===== src/rtl/microwave_pkg.sv =====
// Shared types and constants for the microwave cook-time controller.
package microwave_pkg;

  typedef enum logic [2:0] {
    S_IDLE,
    S_ENTRY,
    S_RUNNING,
    S_PAUSED,
    S_DONE
  } state_e;

  typedef logic [3:0] bcd_t;

  localparam bcd_t KEY_MAX         = 4'd9;
  localparam bcd_t SEC_TENS_RELOAD = 4'd5;
  localparam bcd_t DIGIT_RELOAD    = 4'd9;

endpackage


===== src/rtl/microwave_timer_ctrl_if.sv =====
// Front-panel bundle: keypad/button strobes in, time display and status out.
interface microwave_timer_ctrl_if;
  import microwave_pkg::*;

  logic        tick;
  logic        key_valid;
  bcd_t        key_code;
  logic        start;
  logic        stop;
  logic        door_open;
  logic [15:0] digits;
  logic        mag_on;
  logic        done;

  modport master (
    output tick, key_valid, key_code, start, stop, door_open,
    input  digits, mag_on, done
  );

  modport slave (
    input  tick, key_valid, key_code, start, stop, door_open,
    output digits, mag_on, done
  );

endinterface


===== src/rtl/microwave_timer_ctrl_digit.sv =====
// One BCD down-counting digit: load wins over decrement, wraps to RELOAD on borrow.
module bcd_down_digit
  import microwave_pkg::*;
#(
  parameter bcd_t RELOAD = DIGIT_RELOAD
) (
  input  logic clk,
  input  logic clr,
  input  logic load,
  input  bcd_t load_val,
  input  logic dec,
  output bcd_t q,
  output logic borrow
);

  bcd_t q_q, q_d;

  // NOTE: every always_comb output gets a default first so no latch is inferred.
  always_comb begin
    q_d = q_q;
    if (load)     q_d = load_val;
    else if (dec) q_d = (q_q == 4'd0) ? RELOAD : q_q - 4'd1;
  end

  // NOTE: state flops use non-blocking assignments only.
  always_ff @(posedge clk) begin
    if (clr) q_q <= '0;
    else     q_q <= q_d;
  end

  assign q      = q_q;
  assign borrow = dec && (q_q == 4'd0);

endmodule


===== src/rtl/microwave_timer_ctrl.sv =====
// Cook-time controller: keypad entry into MM:SS, 1 Hz countdown, magnetron and done control.
module microwave_timer_ctrl
  import microwave_pkg::*;
#(
  parameter int DONE_TICKS = 3
) (
  input logic                          clk,
  input logic                          clr,
  microwave_timer_ctrl_if.slave        bus
);

  localparam int CNT_W = (DONE_TICKS > 1) ? $clog2(DONE_TICKS) : 1;

  state_e             state_q, state_d;
  logic               mag_on_q, mag_on_d;
  logic               done_q, done_d;
  logic [CNT_W-1:0]   cnt_q, cnt_d;

  bcd_t               dig_q    [4];
  bcd_t               load_val [4];
  logic               digit_load;
  logic [4:0]         dec_chain;
  logic               dec_tick;
  logic               key_ok;
  logic [15:0]        digits;

  assign digits = {dig_q[3], dig_q[2], dig_q[1], dig_q[0]};
  assign key_ok = bus.key_valid && (bus.key_code <= KEY_MAX);

  // Decrement only when no higher-priority button acts in this cycle.
  assign dec_tick     = (state_q == S_RUNNING) && !bus.stop && !bus.door_open && bus.tick;
  assign dec_chain[0] = dec_tick;

  for (genvar i = 0; i < 4; i++) begin : g_digit
    bcd_down_digit #(
      .RELOAD((i == 1) ? SEC_TENS_RELOAD : DIGIT_RELOAD)
    ) u_digit (
      .clk      (clk),
      .clr      (clr),
      .load     (digit_load),
      .load_val (load_val[i]),
      .dec      (dec_chain[i]),
      .q        (dig_q[i]),
      .borrow   (dec_chain[i+1])
    );
  end

  always_comb begin
    state_d    = state_q;
    cnt_d      = '0;
    digit_load = 1'b0;
    for (int i = 0; i < 4; i++) load_val[i] = '0;

    unique case (state_q)
      S_IDLE, S_ENTRY: begin
        if (bus.stop) begin
          digit_load = 1'b1;
          state_d    = S_IDLE;
        end else if (state_q == S_ENTRY && bus.start && !bus.door_open && digits != 16'h0000) begin
          state_d = S_RUNNING;
        end else if (key_ok) begin
          digit_load  = 1'b1;
          load_val[3] = dig_q[2];
          load_val[2] = dig_q[1];
          load_val[1] = dig_q[0];
          load_val[0] = bus.key_code;
          state_d     = S_ENTRY;
        end
      end
      S_RUNNING: begin
        if (bus.stop || bus.door_open) begin
          state_d = S_PAUSED;
        end else if (dec_tick && (digits == 16'h0001 || dec_chain[4])) begin
          // Only 00:01 steps to 00:00; an underflow out of m1 is treated the same.
          digit_load = dec_chain[4];
          state_d    = S_DONE;
        end
      end
      S_PAUSED: begin
        if (bus.stop) begin
          digit_load = 1'b1;
          state_d    = S_IDLE;
        end else if (bus.start && !bus.door_open) begin
          state_d = S_RUNNING;
        end
      end
      S_DONE: begin
        cnt_d = cnt_q;
        if (bus.stop || bus.key_valid) begin
          state_d = S_IDLE;
        end else if (bus.tick) begin
          if (cnt_q == CNT_W'(DONE_TICKS - 1)) state_d = S_IDLE;
          else                                 cnt_d   = cnt_q + CNT_W'(1);
        end
      end
      default: state_d = S_IDLE;
    endcase

    mag_on_d = (state_d == S_RUNNING);
    done_d   = (state_d == S_DONE);
  end

  always_ff @(posedge clk) begin
    if (clr) begin
      state_q  <= S_IDLE;
      mag_on_q <= 1'b0;
      done_q   <= 1'b0;
      cnt_q    <= '0;
    end else begin
      state_q  <= state_d;
      mag_on_q <= mag_on_d;
      done_q   <= done_d;
      cnt_q    <= cnt_d;
    end
  end

  assign bus.digits = digits;
  assign bus.mag_on = mag_on_q;
  assign bus.done   = done_q;

endmodule


===== src/flat_wrapper.sv =====
// flat-port wrapper written by rule: the top's interface ports become plain ports
module microwave_timer_ctrl_flat import microwave_pkg::*;
#(
  parameter int DONE_TICKS = 3
)
  (clk, clr, bus_tick, bus_key_valid, bus_key_code, bus_start, bus_stop, bus_door_open, bus_digits, bus_mag_on, bus_done);
  microwave_timer_ctrl_if bus_i ();
  input logic clk;
  input logic clr;
  input wire logic [$bits(bus_i.tick)-1:0] bus_tick;
  input wire logic [$bits(bus_i.key_valid)-1:0] bus_key_valid;
  input wire logic [$bits(bus_i.key_code)-1:0] bus_key_code;
  input wire logic [$bits(bus_i.start)-1:0] bus_start;
  input wire logic [$bits(bus_i.stop)-1:0] bus_stop;
  input wire logic [$bits(bus_i.door_open)-1:0] bus_door_open;
  output wire logic [$bits(bus_i.digits)-1:0] bus_digits;
  output wire logic [$bits(bus_i.mag_on)-1:0] bus_mag_on;
  output wire logic [$bits(bus_i.done)-1:0] bus_done;
  assign bus_i.tick = bus_tick;
  assign bus_i.key_valid = bus_key_valid;
  assign bus_i.key_code = bus_key_code;
  assign bus_i.start = bus_start;
  assign bus_i.stop = bus_stop;
  assign bus_i.door_open = bus_door_open;
  assign bus_digits = bus_i.digits;
  assign bus_mag_on = bus_i.mag_on;
  assign bus_done = bus_i.done;
  microwave_timer_ctrl #(.DONE_TICKS(DONE_TICKS)) u_core (.clk(clk), .clr(clr), .bus(bus_i));
endmodule

===== config.mk =====
export PLATFORM = asap7
export DESIGN_NAME = microwave_timer_ctrl_flat
export DESIGN_NICKNAME = d
export VERILOG_FILES = /design/src/rtl/microwave_pkg.sv /design/src/rtl/microwave_timer_ctrl_if.sv /design/src/rtl/microwave_timer_ctrl_digit.sv /design/src/rtl/microwave_timer_ctrl.sv /design/src/flat_wrapper.sv
export SDC_FILE = /design/constraint.sdc
export NUM_CORES = 1
export LEC_CHECK = 0
export ABC_AREA = 1
export BUFFER_PORTS_ARGS = -buffer_cell BUFx4_ASAP7_75t_R
export CAP_MARGIN = 40
export CORE_MARGIN = 2
export CORE_UTILIZATION = 46
export CORNER = WC
export DETAILED_ROUTE_END_ITERATION = 12
export GPL_ROUTABILITY_DRIVEN = 1
export GPL_TIMING_DRIVEN = 0
export PLACE_DENSITY = 0.76
export RECOVER_POWER = 100
export SLEW_MARGIN = 20
export SYNTH_ARGS = -nofsm -noshare
export SYNTH_HDL_FRONTEND = slang
export SYNTH_SLANG_ARGS = --single-unit

===== constraint.sdc =====
# times in ps, capacitances in fF
create_clock -name clk -period 1190 [get_ports clk]
set_clock_uncertainty 15 [all_clocks]
set_input_delay 238 -clock clk [delete_from_list [all_inputs] [get_ports clk]]
set_output_delay 238 -clock clk [all_outputs]
set_load 2 [all_outputs]

==> results.md, run 1 <==
STA:
- The post-layout minimum cycle time is ~640 ps.
- The number of endpoints failing setup at the final stage is 0.
- The setup slack of the critical path after layout is 548 ps.
- The headroom to the max-slew limit is 49.3%.
- Setup repair after global routing left no endpoint under its margin.
- For the pin with the worst max-slew slack, the measured transition is 162 ps.
- The final total negative setup slack is 0 ps.
- The tightest hold path in the finished design has a slack of 87.2 ps.
- Dividing the final minimum period by the clock period gives 53.9%.
- The max-slew violation count is 0.
- The number of hold violations in the final report is 0.
- Derived from the worst setup path, the maximum achievable clock frequency is 1.56 GHz.

Critical path:
- The peak fanout along the critical path is 10.
- The type of element launching the critical path is an input port.
- The data required time at the worst endpoint is 1226 ps.
- The type of element capturing the critical path is a flip-flop.
- The category of the most critical setup path is input port to flip-flop.
- Data arrives at the worst endpoint at 678 ps.

Detailed routing:
- The total wire length after detailed routing is 451 um.
- The number of DRC violations after detailed-routing iteration 0 is 13.
- The total number of vias is 1761.
- Using the TritonRoute via totals, the vias-per-cell ratio works out to 5.91.
- Dividing the detail-routed wire length by the instance count gives 1.51 um.
- The number of design rule violations left after detail routing is 0.
- The detailed-router iteration count before antenna repair is 4.
- The antenna violation net count after detailed routing is 0.

Synthesis:
- In this run the biggest area consumer among cell types represents 25.6% of the synthesized area.
- The total standard cell area after synthesis is 25.1 sq um.
- After synthesis the netlist holds a flip-flop and latch count of 22.
- Summed over all instances, the cell type with the most area after synthesis is DFFHQNx1_ASAP7_75t_R.
- For this run, the number of Yosys warnings is 1.
- In this run, distinct cell masters in the synthesized netlist total 26.
- The average cell area after synthesis is 0.117 sq um.
- In the synthesized netlist, the number of instances is 215.
- The number of nets handed over by synthesis was ~230.
- By area the synthesized netlist is led by DFFHQNx1_ASAP7_75t_R 26%, AOI21x1_ASAP7_75t_R 9.8%, OAI21x1_ASAP7_75t_R 9.3%.
- The share of synthesized area occupied by flip-flops and latches is 25.6%.

Run status:
- The flow ran to the end, and the final reports show no timing, DRC or antenna violations.

Placement:
- In this run, placement finished with an instance count of 294.
- Before CTS, the worst setup slack after placement is 531 ps.
- Routability-driven placement finished with a final weighted congestion of 0.563.
- Summing all placed instances gives a cell area of 29.4 sq um.
- Buffers placed on the I/O ports in this run total 27.
- Detailed placement finished with a half-perimeter wire length of 389 um.

Flow run:
- Max-cap violations in this run came to 0.

Floorplan:
- The floorplan die width is 11.4 um.
- The starting utilization of the core area is 49.0%.
- The full die area is 130 sq um.
- The vertical die dimension is 11.4 um.
- The initialized floorplan defines 26 standard-cell rows.
- The total area inside the core boundary comes to 51.2 sq um.
- Pin placement for this block handled 29 I/O pins.

GRT:
- The all-layer global routing usage is under 10%.
- The via count of the first global-routing pass came to 1792.
- The largest net degree at the start of global routing is 14.
- The wire length of the first global-routing pass is 767 um.
- The total congestion overflow is 0.

Clock tree:
- The CTS tree is done.
- The number of gates resized after CTS is 0.
- Clock-pin slew was measured on the worst setup and hold paths at 65 ps.
- Clock tree synthesis found a total of 22 sinks.
- The cell chosen for the clock root is BUFx2_ASAP7_75t_R.
- In this run the deepest clock path goes through 2 buffers.
- The later pin in the worst-skew pair is clocked with a latency of 74 ps.
- The number of setup buffers added after CTS is 0.
- The number of CTS-inserted buffers is 3.
- The number of H-tree branching levels is 1.
- The number of hold buffers added after cts is 0.

Pwr:
- The analysis attributes to cell leakage a power of 341 nW.
- In this run the power density over the cells is 1560 nW/um^2.
- Across the VDD grid, the largest voltage drop is 385 uV.

Cells and area:
- The fraction of layout instances using a drive strength above 1 is between 20% and 30%.
- The area of all placed cells without fillers is 29.4 sq um.
- 0 antenna diodes ended up in the layout.
- The post-layout instance count excluding filler cells is 298.
- The final layout net count is 258.
- The area overhead of the layout relative to synthesis is 17.0%.

Hold path:
- The worst hold path belongs to the class flip-flop to flip-flop.
## routing by layer
layer | track usage [%] | vias to the layer above | wire [um]
M7 | 0 | - | 0
M6 | 0 | 0 | 0
M5 | 1.01 | 0 | 11
M4 | 1.78 | 15 | 35
M3 | 9.49 | 65 | 222
M2 | 9.68 | 923 | 182
M1 | - | 758 | -
## metrics by stage
stage          utilization [%]  power, mW
6_report                  57.4     0.0459
5_1_grt                   57.4     0.0476
4_1_cts                   57.9     0.0466
3_5_place_dp              57.4     0.0391
3_3_place_gp              57.4     0.0390
2_1_floorplan                -     0.0351
## placed cells by master, fill, tap and decap left out, drive strengths merged
| cell | instances |
|---|---|
| OA211 | 1 |
| AOI21 | 21 |
| OR3 | 1 |
| OA21 | 7 |
| NOR3 | 2 |
| INV | 36 |
| AND2 | 3 |
| DFFHQN | 22 |
| OR4 | 1 |
| OR5 | 1 |
| OAI21 | 20 |
| XOR2 | 5 |
| NAND2 | 36 |
| AND4 | 3 |
| OR2 | 1 |
| AO21 | 18 |
| NAND3 | 5 |
| AND3 | 2 |
| NOR2 | 26 |
| BUF | 34 |
| AOI211 | 1 |
## Yosys cell counts
library cell	number
OR3x1_ASAP7_75t_R	1
BUFx6f_ASAP7_75t_R	1
DFFHQNx1_ASAP7_75t_R	22
BUFx3_ASAP7_75t_R	1
AND2x2_ASAP7_75t_R	3
OA211x2_ASAP7_75t_R	1
AOI211x1_ASAP7_75t_R	1
NAND3x1_ASAP7_75t_R	5
OR4x1_ASAP7_75t_R	1
OR2x2_ASAP7_75t_R	1
INVx1_ASAP7_75t_R	32
NAND2x1_ASAP7_75t_R	25
AO21x1_ASAP7_75t_R	18
NOR3x1_ASAP7_75t_R	2
INVx2_ASAP7_75t_R	3
OR5x1_ASAP7_75t_R	1
NAND2x2_ASAP7_75t_R	11
BUFx2_ASAP7_75t_R	2
XOR2x2_ASAP7_75t_R	5
NOR2x1_ASAP7_75t_R	22
AND3x1_ASAP7_75t_R	2
AND4x1_ASAP7_75t_R	3
NOR2x2_ASAP7_75t_R	4
AOI21x1_ASAP7_75t_R	21
OAI21x1_ASAP7_75t_R	20
OA21x2_ASAP7_75t_R	7
## where the power goes
part           switching [mW]  total [mW]  internal, mW  leakage [nW]
Combinational          0.0100      0.0180       0.00770           278
Sequential            0.00123      0.0199        0.0186          58.8
Clock                 0.00566     0.00802       0.00235          3.89
## worst max-delay path, cell delays in order
cell	delay, ps
BUFx4_ASAP7_75t_R	35
INVx1_ASAP7_75t_R	24
NOR3x1_ASAP7_75t_R	24
NAND2x1_ASAP7_75t_R	41
NOR2x1_ASAP7_75t_R	59
AOI21x1_ASAP7_75t_R	71
NAND2x1_ASAP7_75t_R	58
BUFx2_ASAP7_75t_R	65
AO21x1_ASAP7_75t_R	42
AOI21x1_ASAP7_75t_R	18
## path summary, 6_finish.rpt
kind	startpoint	end	slack, ps	cells after the start
worst min-delay path	u_core.cnt_q[1]$_SDFFE_PP0P_	u_core.cnt_q[0]$_SDFFE_PP0P_	87	2
worst max-delay path	bus_tick	u_core.g_digit[3].u_digit.q[3]$_SDFFE_PP0P_	548	10
worst max register to register	u_core.bus.done$_SDFF_PP0_	u_core.g_digit[3].u_digit.q[3]$_SDFFE_PP0P_	601	9
worst min register to register	u_core.cnt_q[1]$_SDFFE_PP0P_	u_core.cnt_q[0]$_SDFFE_PP0P_	87	2
## state kept, by name (all words and copies together) (netlist names)
signal	count
u_core.bus.done	1
u_core.bus.mag_on	1
u_core.cnt_q	2
u_core.g_digit.u_digit.q	16
u_core.state_q	2
## cells by family (layout without fill, tap and decap cells)
kind of cell	count (synthesis)	in the layout	synth area share (%)
compound gates	68	68	29.3
flops	22	22	25.6
simple gates	81	81	34.1
xor+xnor	5	5	3.20
buf+inv	39	70	7.79
## layout make-up
cell class | count | area (sq um)
plain buffers | 4 | 0.306
fillers | 305 | 21.8
flip-flops and latches | 22 | 6.42
multi-input cells | 154 | 16.5
repair buffers | 27 | 2.76
clock buffers | 3 | 0.219
inverters | 35 | 1.53
clock inverters | 1 | 0.0729
well taps | 52 | 1.52
(Power assumes the default switching activity.)
==> run 2: changes to the inputs <==
Clock period 1190 ps to 620 ps, I/O delays scaled along.
==> results.md, run 2 (synthesis gave the netlist of run 1 again) <==
Clock tree:
- The number of hold buffers added after cts is 0 (unchanged).
- The cell chosen for the clock root is BUFx2_ASAP7_75t_R (unchanged).
- The number of H-tree branching levels is 1 (unchanged).
- The CTS tree is done (unchanged).
- The total setup buffers inserted after CTS came to 0 (unchanged).
- The worst-skew pair later-pin latency came to 74 ps (about the same).
- The clock sink count is 22 (unchanged).
- The clock transition at the register clock pins on the worst setup and hold paths after CTS is 65 ps (about the same).
- The number of gates resized after CTS is 0 (unchanged).
- The number of CTS-inserted buffers is 3 (unchanged).
- The largest buffer count on any clock path was 2 (unchanged).

Detailed routing:
- The sum of routed wire segments on M2 is 183 um (was 182 um).
- The total number of vias is 1778 (was 1761).
- The detailed-router iteration count before antenna repair is 4 (unchanged).
- The total wire length after detailed routing is 455 um (was 451 um).
- The number of DRC violations after detailed-routing iteration 0 came to 17 (was 13).
- The routed wire length on M4 is 36 um (was 35 um).
- The via-per-instance ratio is 5.97 (was 5.91).
- The average wire per standard cell is 1.53 um (was 1.51 um).
- The antenna violation net count after detailed routing is 0 (unchanged).
- The number of design rule violations left after detail routing came to 0 (unchanged).
- The wire length on M3 is 223 um (was 222 um).

Pwr:
- The power density over the cells is 2990 nW/um^2 (was 1560 nW/um^2).
- The maximum vdd drop came to 740 uV (was 385 uV).
- The cell leakage power came to 343 nW (was 341 nW).

Critical path:
- The register-to-register setup slack was 67 ps (was 601 ps).
- The path depth of the worst reg2reg path came to 9 (unchanged).
- The cell family with the largest share of critical-path delay is simple AND/OR/NAND/NOR gates (unchanged).
- The count of buffer and inverter cells on the critical path is 1 (was 3).
- The critical path capture point is u_core.g_digit[3].u_digit.q[3]$_SDFFE_PP0P_ (unchanged).
- The end of the worst register-to-register path is u_core.g_digit[3].u_digit.q[3]$_SDFFE_PP0P_ (unchanged).
- The data arrival time of the critical path is 591 ps (was 678 ps).
- The type of element launching the critical path is a flip-flop (was input port).
- The type of element capturing the critical path is a flip-flop (unchanged).
- The cell count along the critical path is 9 (was 10).
- The category of the most critical setup path is flip-flop to flip-flop (was input port to flip-flop).
- The startpoint of the most critical setup path was u_core.bus.done$_SDFF_PP0_ (was bus_tick).
- The launch point of the worst reg-to-reg path is u_core.bus.done$_SDFF_PP0_ (unchanged).
- The peak fanout along the critical path is 10 (unchanged).
- The data required time at the worst endpoint was 658 ps (was 1226 ps).
- Worst path cell trace: NAND2x2 > NOR2x2 > NAND2x1 > NOR2x1 > AOI21x1 > NAND2x2 > BUFx6f > AO21x1 > AOI21x1 (was BUFx4 > INVx1 > NOR3x1 > NAND2x1 > NOR2x1 > AOI21x1 > NAND2x1 > BUFx2 > AO21x1 > AOI21x1).
- The slowest stage cell on the critical path was DFFHQNx1_ASAP7_75t_R (was AOI21x1_ASAP7_75t_R).
- The peak per-stage delay on the critical path is 130 ps (was 71 ps).

Run status:
- Outcome: finished, final reports clean (unchanged).

Floorplan:
- The full die area is 130 sq um (unchanged).
- The number of primary I/O pins is 29 (unchanged).
- The floorplan die width is 11.4 um (unchanged).
- The number of rows created at floorplan came to 26 (unchanged).
- The starting utilization of the core area is 49.0% (unchanged).
- The vertical die dimension is 11.4 um (unchanged).
- The placeable core region was 51.2 sq um (unchanged).

STA:
- The final worst-path cycle share is 89.2%.
- The achievable clock frequency is about 1.8 GHz.
- The number of hold violations in the final report is 0 (unchanged).
- The transition time at the pin with the least slew margin was 162 ps (about the same).
- The headroom to the max-slew limit is 49.5% (was 49.3%).
- RSZ-0062 raised after global routing: no (unchanged).
- The post-layout minimum cycle time is 553 ps.
- The final total negative setup slack is 0 ps (unchanged).
- The max-slew violation count is 0 (unchanged).
- The number of endpoints failing setup at the final stage is 0 (unchanged).

GRT:
- The all-layer global routing usage was 4.56% (unchanged).
- The largest net degree at the start of global routing is 14 (unchanged).
- The wire length of the first global-routing pass is 767 um (unchanged).
- The via count of the first global-routing pass was 1792 (unchanged).
- The total congestion overflow is 0 (unchanged).

Cells and area:
- The flip-flop count of the largest register, all copies and words added is 16 (unchanged).
- The multi-input gate area in the final layout came to 16.6 sq um (was 16.5 sq um).
- Commonest cells after routing, fill and taps aside: 35 x INVx1_ASAP7_75t_R, 27 x BUFx4_ASAP7_75t_R, 26 x NAND2x1_ASAP7_75t_R (was 35 x INVx1_ASAP7_75t_R, 27 x NAND2x1_ASAP7_75t_R, 27 x BUFx4_ASAP7_75t_R).
- The area of all sequential standard cells came to 6.42 sq um (unchanged).
- The fraction of layout instances using a drive strength above 1 is 26.4% (was 26.0%).
- The number of inserted filler cells in the final layout was 302 (was 305).
- The end-of-flow core utilization is 57.6% (was 57.4%).
- The area overhead of the layout relative to synthesis is 17.5% (was 17.0%).
- The diode insertion count for antenna repair was 0 (unchanged).
- The most common cell after layout, fill and taps aside is INVx1_ASAP7_75t_R (unchanged).
- The final layout net count was 258 (unchanged).

Placement:
- The number of buffers inserted by port buffering is 27 (unchanged).
- The HPWL after detailed placement was 389 um (unchanged).
- The final weighted congestion of routability-driven global placement is 0.563 (unchanged).

Flow run:
- The number of max-cap violations is 0 (unchanged).

Hold path:
- The class of the tightest hold or removal check is input port to flip-flop (was flip-flop to flip-flop).
## run 2: cell type report
| type | count | share of cell area, % |
|---|---|---|
| Inverter | 35 | 5.19 |
| Timing Repair Buffer | 27 | 9.34 |
| Tap cell | 52 | 5.14 |
| Buffer | 4 | 1.29 |
| Multi-Input combinational cell | 154 | 56.3 |
| Sequential cell | 22 | 21.7 |
| Clock inverter | 1 | 0.247 |
| Clock buffer | 3 | 0.741 |
## run 2: layer usage
layer  global-route usage [%]  part of all wire (%)
M2                       9.68                    40
M3                       9.49                    49
M4                       1.78                   7.9
M5                       1.01                   2.4
M6                          0                     0
M7                          0                     0
## run 2: worst reg2reg max path, delay by kind of cell (launching register included)
family	cells	stage delay (ps)
DFF	1	130
buffers and inverters	1	43
AOI/OAI and AO/OA	3	131
and+or+nand+nor	5	212
## run 2: per-stage QoR
step / area (sq um) / hold slack [ps] / cells / power (mW) / setup slack [ps]
4_1_cts: 29.7 / 45.8 / 298 / 0.0891 / 100
2_1_floorplan: 25.1 / 79.3 / 215 / 0.0671 / 150
5_1_grt: 29.5 / 44.3 / 298 / 0.0914 / 43.4
3_5_place_dp: 29.4 / 85.8 / 294 / 0.0747 / 74.9
3_3_place_gp: 29.4 / 84.8 / 294 / 0.0745 / 77.6
6_report: 29.5 / 47.7 / 298 / 0.0883 / 67.1
## run 2: worst min path at each step
| stage | start | endpoint | depth (start not counted) |
|---|---|---|---|
| floorplan | u_core.cnt_q[1]$_SDFFE_PP0P_ | u_core.cnt_q[0]$_SDFFE_PP0P_ | 2 |
| global placement | u_core.cnt_q[1]$_SDFFE_PP0P_ | u_core.cnt_q[0]$_SDFFE_PP0P_ | 2 |
| detailed placement | u_core.cnt_q[1]$_SDFFE_PP0P_ | u_core.cnt_q[0]$_SDFFE_PP0P_ | 2 |
| CTS | clr | u_core.bus.done$_SDFF_PP0_ | 2 |
| global route | clr | u_core.bus.done$_SDFF_PP0_ | 2 |
| finish | clr | u_core.bus.done$_SDFF_PP0_ | 2 |
## run 2: report_power, final
group,internal (mW),switching (mW)
Combinational,0.0150,0.0194
Clock,0.00451,0.0110
Sequential,0.0357,0.00237
==> run 3: changes to the inputs <==
Settings changed: ABC_AREA 1 to unset, SKIP_CTS_REPAIR_TIMING set to 1.
==> results.md, run 3 <==
STA:
- The transition time at the pin with the least slew margin was 115 ps (was 162 ps).
- The headroom to the max-slew limit is 64.2% (was 49.5%).
- The final total negative setup slack came to 0 ps (unchanged).
- The number of hold violations in the final report is 0 (unchanged).
- The post-layout minimum cycle time is 549 ps (was 553 ps).
- The max-slew violation count is 0 (unchanged).
- The final hold slack is 56.6 ps (was 47.7 ps).
- The final worst-path cycle share is 88.5% (was 89.2%).
- The setup slack of the critical path after layout is 71.4 ps (was 67.1 ps).
- The number of endpoints failing setup at the final stage came to 0 (unchanged).
- The achievable clock frequency is 1.82 GHz (was 1.81 GHz).
- RSZ-0062 raised after global routing: no (unchanged).

Floorplan:
- The number of primary I/O pins is 29 (unchanged).
- The placeable core region is 47.7 sq um (was 51.2 sq um).
- The starting utilization of the core area came to 49.1% (was 49.0%).
- The number of rows created at floorplan is 25 (was 26).
- The full die area was 124 sq um (was 130 sq um).
- The floorplan die width is 11.1 um (was 11.4 um).
- The vertical die dimension came to 11.1 um (was 11.4 um).

Cells and area:
- The flip-flop count of the largest register, all copies and words added is 16 (unchanged).
- The end-of-flow core utilization came to 58.4% (was 57.6%).
- The number of inserted filler cells in the final layout is 267 (was 302).
- The area overhead of the layout relative to synthesis was 18.9% (was 17.5%).
- The diode insertion count for antenna repair is 0 (unchanged).
- The final layout net count is 242 (was 258).
- The area of all placed cells without fillers is 27.9 sq um (was 29.5 sq um).
- The fraction of layout instances using a drive strength above 1 came to 33.5% (was 26.4%).
- The post-layout instance count excluding filler cells is 280 (was 298).
- Commonest cells after routing, fill and taps aside: 28 x INVx1_ASAP7_75t_R, 28 x BUFx4_ASAP7_75t_R, 22 x DFFHQNx1_ASAP7_75t_R (was 35 x INVx1_ASAP7_75t_R, 27 x BUFx4_ASAP7_75t_R, 26 x NAND2x1_ASAP7_75t_R).

Synthesis:
- The gate count after technology mapping was 198 (was 215).
- The count of distinct cell types in the synthesized netlist is 31 (was 26).
- The count of synthesis-stage warnings from yosys is 1 (unchanged).
- The share of flip-flops with an asynchronous set or reset after synthesis is 0% (unchanged).
- The total standard cell area after synthesis was 23.4 sq um (was 25.1 sq um).
- Leading cell types by count after synthesis: 28 x INVx1_ASAP7_75t_R, 22 x DFFHQNx1_ASAP7_75t_R, 17 x NAND2x1_ASAP7_75t_R (was 32 x INVx1_ASAP7_75t_R, 25 x NAND2x1_ASAP7_75t_R, 22 x DFFHQNx1_ASAP7_75t_R, 22 x NOR2x1_ASAP7_75t_R, 21 x AOI21x1_ASAP7_75t_R).
- The most used flip-flop cell after synthesis is DFFHQNx1_ASAP7_75t_R (unchanged).
- The cell taking the most area after synthesis was DFFHQNx1_ASAP7_75t_R (unchanged).
- The fraction of synthesized cell area in xor and xnor cells is 2.74% (was 3.20%).
- The share of synthesized area occupied by flip-flops and latches is 27.4% (was 25.6%).
- The leading cell type by number of instances after synthesis is INVx1_ASAP7_75t_R (unchanged).
- The compound-cell area share of the yosys netlist is 29.9% (was 29.3%).
- The adder and majority cell fraction of the synthesized area is 0% (unchanged).
- The average cell area after synthesis is 0.118 sq um (was 0.117 sq um).
- The share of synthesized cell area in and, or, nand and nor gates is 30.1% (was 34.1%).
- Biggest area contributors in the synthesized netlist: DFFHQNx1_ASAP7_75t_R 27%, NAND2x1_ASAP7_75t_R 6.3%, AOI221x1_ASAP7_75t_R 6.1% (was DFFHQNx1_ASAP7_75t_R 26%, AOI21x1_ASAP7_75t_R 9.8%, OAI21x1_ASAP7_75t_R 9.3%).
- The area share of the leading cell type in the synthesized netlist is 27.4% (was 25.6%).
- The dominant combinational cell family by area after synthesis was simple AND/OR/NAND/NOR gates (unchanged).
- The synthesis-stage register bit count is 22 (unchanged).
- The post-synthesis net count was 209 (was 226).

Critical path:
- The startpoint of the most critical setup path is u_core.g_digit[0].u_digit.q[1]$_SDFFE_PP0P_ (was u_core.bus.done$_SDFF_PP0_).
- The launch point of the worst reg-to-reg path is u_core.g_digit[0].u_digit.q[1]$_SDFFE_PP0P_ (was u_core.bus.done$_SDFF_PP0_).
- The type of element launching the critical path was a flip-flop (unchanged).
- The end of the worst register-to-register path is u_core.g_digit[2].u_digit.q[2]$_SDFFE_PP0P_ (was u_core.g_digit[3].u_digit.q[3]$_SDFFE_PP0P_).
- The type of element capturing the critical path is a flip-flop (unchanged).
- The register-to-register setup slack is 71 ps (was 67 ps).
- The path depth of the worst reg2reg path is 8 (was 9).
- The category of the most critical setup path is flip-flop to flip-flop (unchanged).
- The peak fanout along the critical path was 10 (unchanged).
- The data arrival time of the critical path was 610 ps (was 591 ps).
- The data required time at the worst endpoint is 681 ps (was 658 ps).

Placement:
- The HPWL after detailed placement is 391 um (was 389 um).
- The final weighted congestion of routability-driven global placement came to 0.544 (was 0.563).
- The post-placement cell count was 276 (was 294).
- The number of buffers inserted by port buffering is 28 (was 27).
- The placement-stage cell area came to 27.8 sq um (was 29.4 sq um).
- The pre-CTS setup slack is 71.6 ps (was 74.9 ps).

Detailed routing:
- The via-per-instance ratio is 6.69 (was 5.97).
- The number of DRC violations after detailed-routing iteration 0 is 82 (was 17).
- The routed wire length on M4 came to 42 um (was 36 um).
- The number of design rule violations left after detail routing is 0 (unchanged).
- The antenna violation net count after detailed routing is 0 (unchanged).
- The total number of vias was 1874 (was 1778).
- The average wire per standard cell is 1.79 um (was 1.53 um).
- The detailed-router iteration count before antenna repair is 3 (was 4).
- The wire length on M3 was 234 um (was 223 um).
- The total wire length after detailed routing is 502 um (was 455 um).
- The sum of routed wire segments on M2 is 214 um (was 183 um).

Clock tree:
- The CTS tree is done (unchanged).
- The cell chosen for the clock root is BUFx2_ASAP7_75t_R (unchanged).
- The worst-skew pair later-pin latency is 72 ps (was 74 ps).
- The clock sink count came to 22 (unchanged).
- The number of CTS-inserted buffers was 3 (unchanged).
- The number of H-tree branching levels is 1 (unchanged).
- The largest buffer count on any clock path was 2 (unchanged).
- The clock transition at the register clock pins on the worst setup and hold paths after CTS is 62 ps (was 65 ps).

Pwr:
- The maximum vdd drop is 641 uV (was 740 uV).
- The cell leakage power is 355 nW (was 343 nW).
- The power density over the cells is 2820 nW/um^2 (was 2990 nW/um^2).
- The post-route total power came to 0.0786 mW (was 0.0883 mW).

Hold path:
- The startpoint of the lowest-slack hold path is clr (unchanged).
- The cell count of the worst hold path came to 2 (unchanged).
- The class of the tightest hold or removal check is input port to flip-flop (unchanged).
- The worst min-delay path endpoint is u_core.g_digit[3].u_digit.q[1]$_SDFFE_PP0P_ (was u_core.bus.done$_SDFF_PP0_).

GRT:
- The via count of the first global-routing pass is 1754 (was 1792).
- The largest net degree at the start of global routing was 13 (was 14).
- The all-layer global routing usage is 5.06% (was 4.56%).
- The total congestion overflow is 0 (unchanged).
- The wire length of the first global-routing pass is 837 um (was 767 um).

Flow run:
- The number of max-cap violations came to 0 (unchanged).

Run status:
- Outcome: finished, final reports clean (unchanged).
[run 3: cell types whose count changed after synthesis, moves of 8 or more]
cell,previous run,this run
OR3x1_ASAP7_75t_R,1,10
NOR2x1_ASAP7_75t_R,22,8
AND2x2_ASAP7_75t_R,3,11
AOI21x1_ASAP7_75t_R,21,4
NAND2x1_ASAP7_75t_R,25,17
NAND2x2_ASAP7_75t_R,11,0
AND3x1_ASAP7_75t_R,2,14
OAI21x1_ASAP7_75t_R,20,5
[run 3: critical path, cell delays in order, from the launching register on]
cell                  delay (ps)
DFFHQNx1_ASAP7_75t_R         115
AND3x1_ASAP7_75t_R            75
AND3x1_ASAP7_75t_R            62
AO21x1_ASAP7_75t_R            66
AO221x2_ASAP7_75t_R           80
BUFx6f_ASAP7_75t_R            39
NOR2x1_ASAP7_75t_R            20
OA211x2_ASAP7_75t_R           48
BUFx2_ASAP7_75t_R             30
[run 3: metal layers]
metal	vias up	part of all wire (%)	global-route usage (%)
M7	-	0	0
M2	1005	43	12.1
M1	764	-	-
M6	0	0	0
M3	90	47	9.72
M5	0	2.2	1.07
M4	15	8.4	1.49
[run 3: power by group]
group | internal (mW) | switching, mW | total, mW | leakage, nW
sequential | 0.0350 | 0.00200 | 0.0370 | 58.3
clock | 0.00620 | 0.0105 | 0.0167 | 4.71
combinational | 0.0125 | 0.0121 | 0.0249 | 292
total | 0.0537 | 0.0246 | 0.0786 | 355
[run 3: area by class of cell]
cell class / instances / area [sq um] / area share [%]
Sequential cell: 22 / 6.42 / 23.0
Multi-Input combinational cell: 135 / 14.6 / 52.2
Timing Repair Buffer: 28 / 2.86 / 10.3
Buffer: 12 / 0.962 / 3.45
Inverter: 29 / 1.28 / 4.60
Tap cell: 50 / 1.46 / 5.23
Clock buffer: 4 / 0.335 / 1.20
[run 3: worst max path at each step]
| stage | cells after the start | endpoint | slack, ps |
|---|---|---|---|
| finish | 8 | u_core.g_digit[2].u_digit.q[2]$_SDFFE_PP0P_ | 71 |
| global route | 8 | u_core.g_digit[2].u_digit.q[2]$_SDFFE_PP0P_ | 52 |
| CTS | 8 | u_core.g_digit[0].u_digit.q[3]$_SDFFE_PP0P_ | 102 |
| detailed placement | 9 | u_core.g_digit[2].u_digit.q[2]$_SDFFE_PP0P_ | 72 |
| global placement | 9 | u_core.g_digit[2].u_digit.q[2]$_SDFFE_PP0P_ | 75 |
| floorplan | 8 | u_core.g_digit[2].u_digit.q[2]$_SDFFE_PP0P_ | 146 |
[run 3: logic make-up (layout without fill, tap and decap cells)]
group,after synthesis,count (layout)
simple gates,76,76
xor+xnor,4,4
flops,22,22
compound gates,55,55
buf+inv,41,73
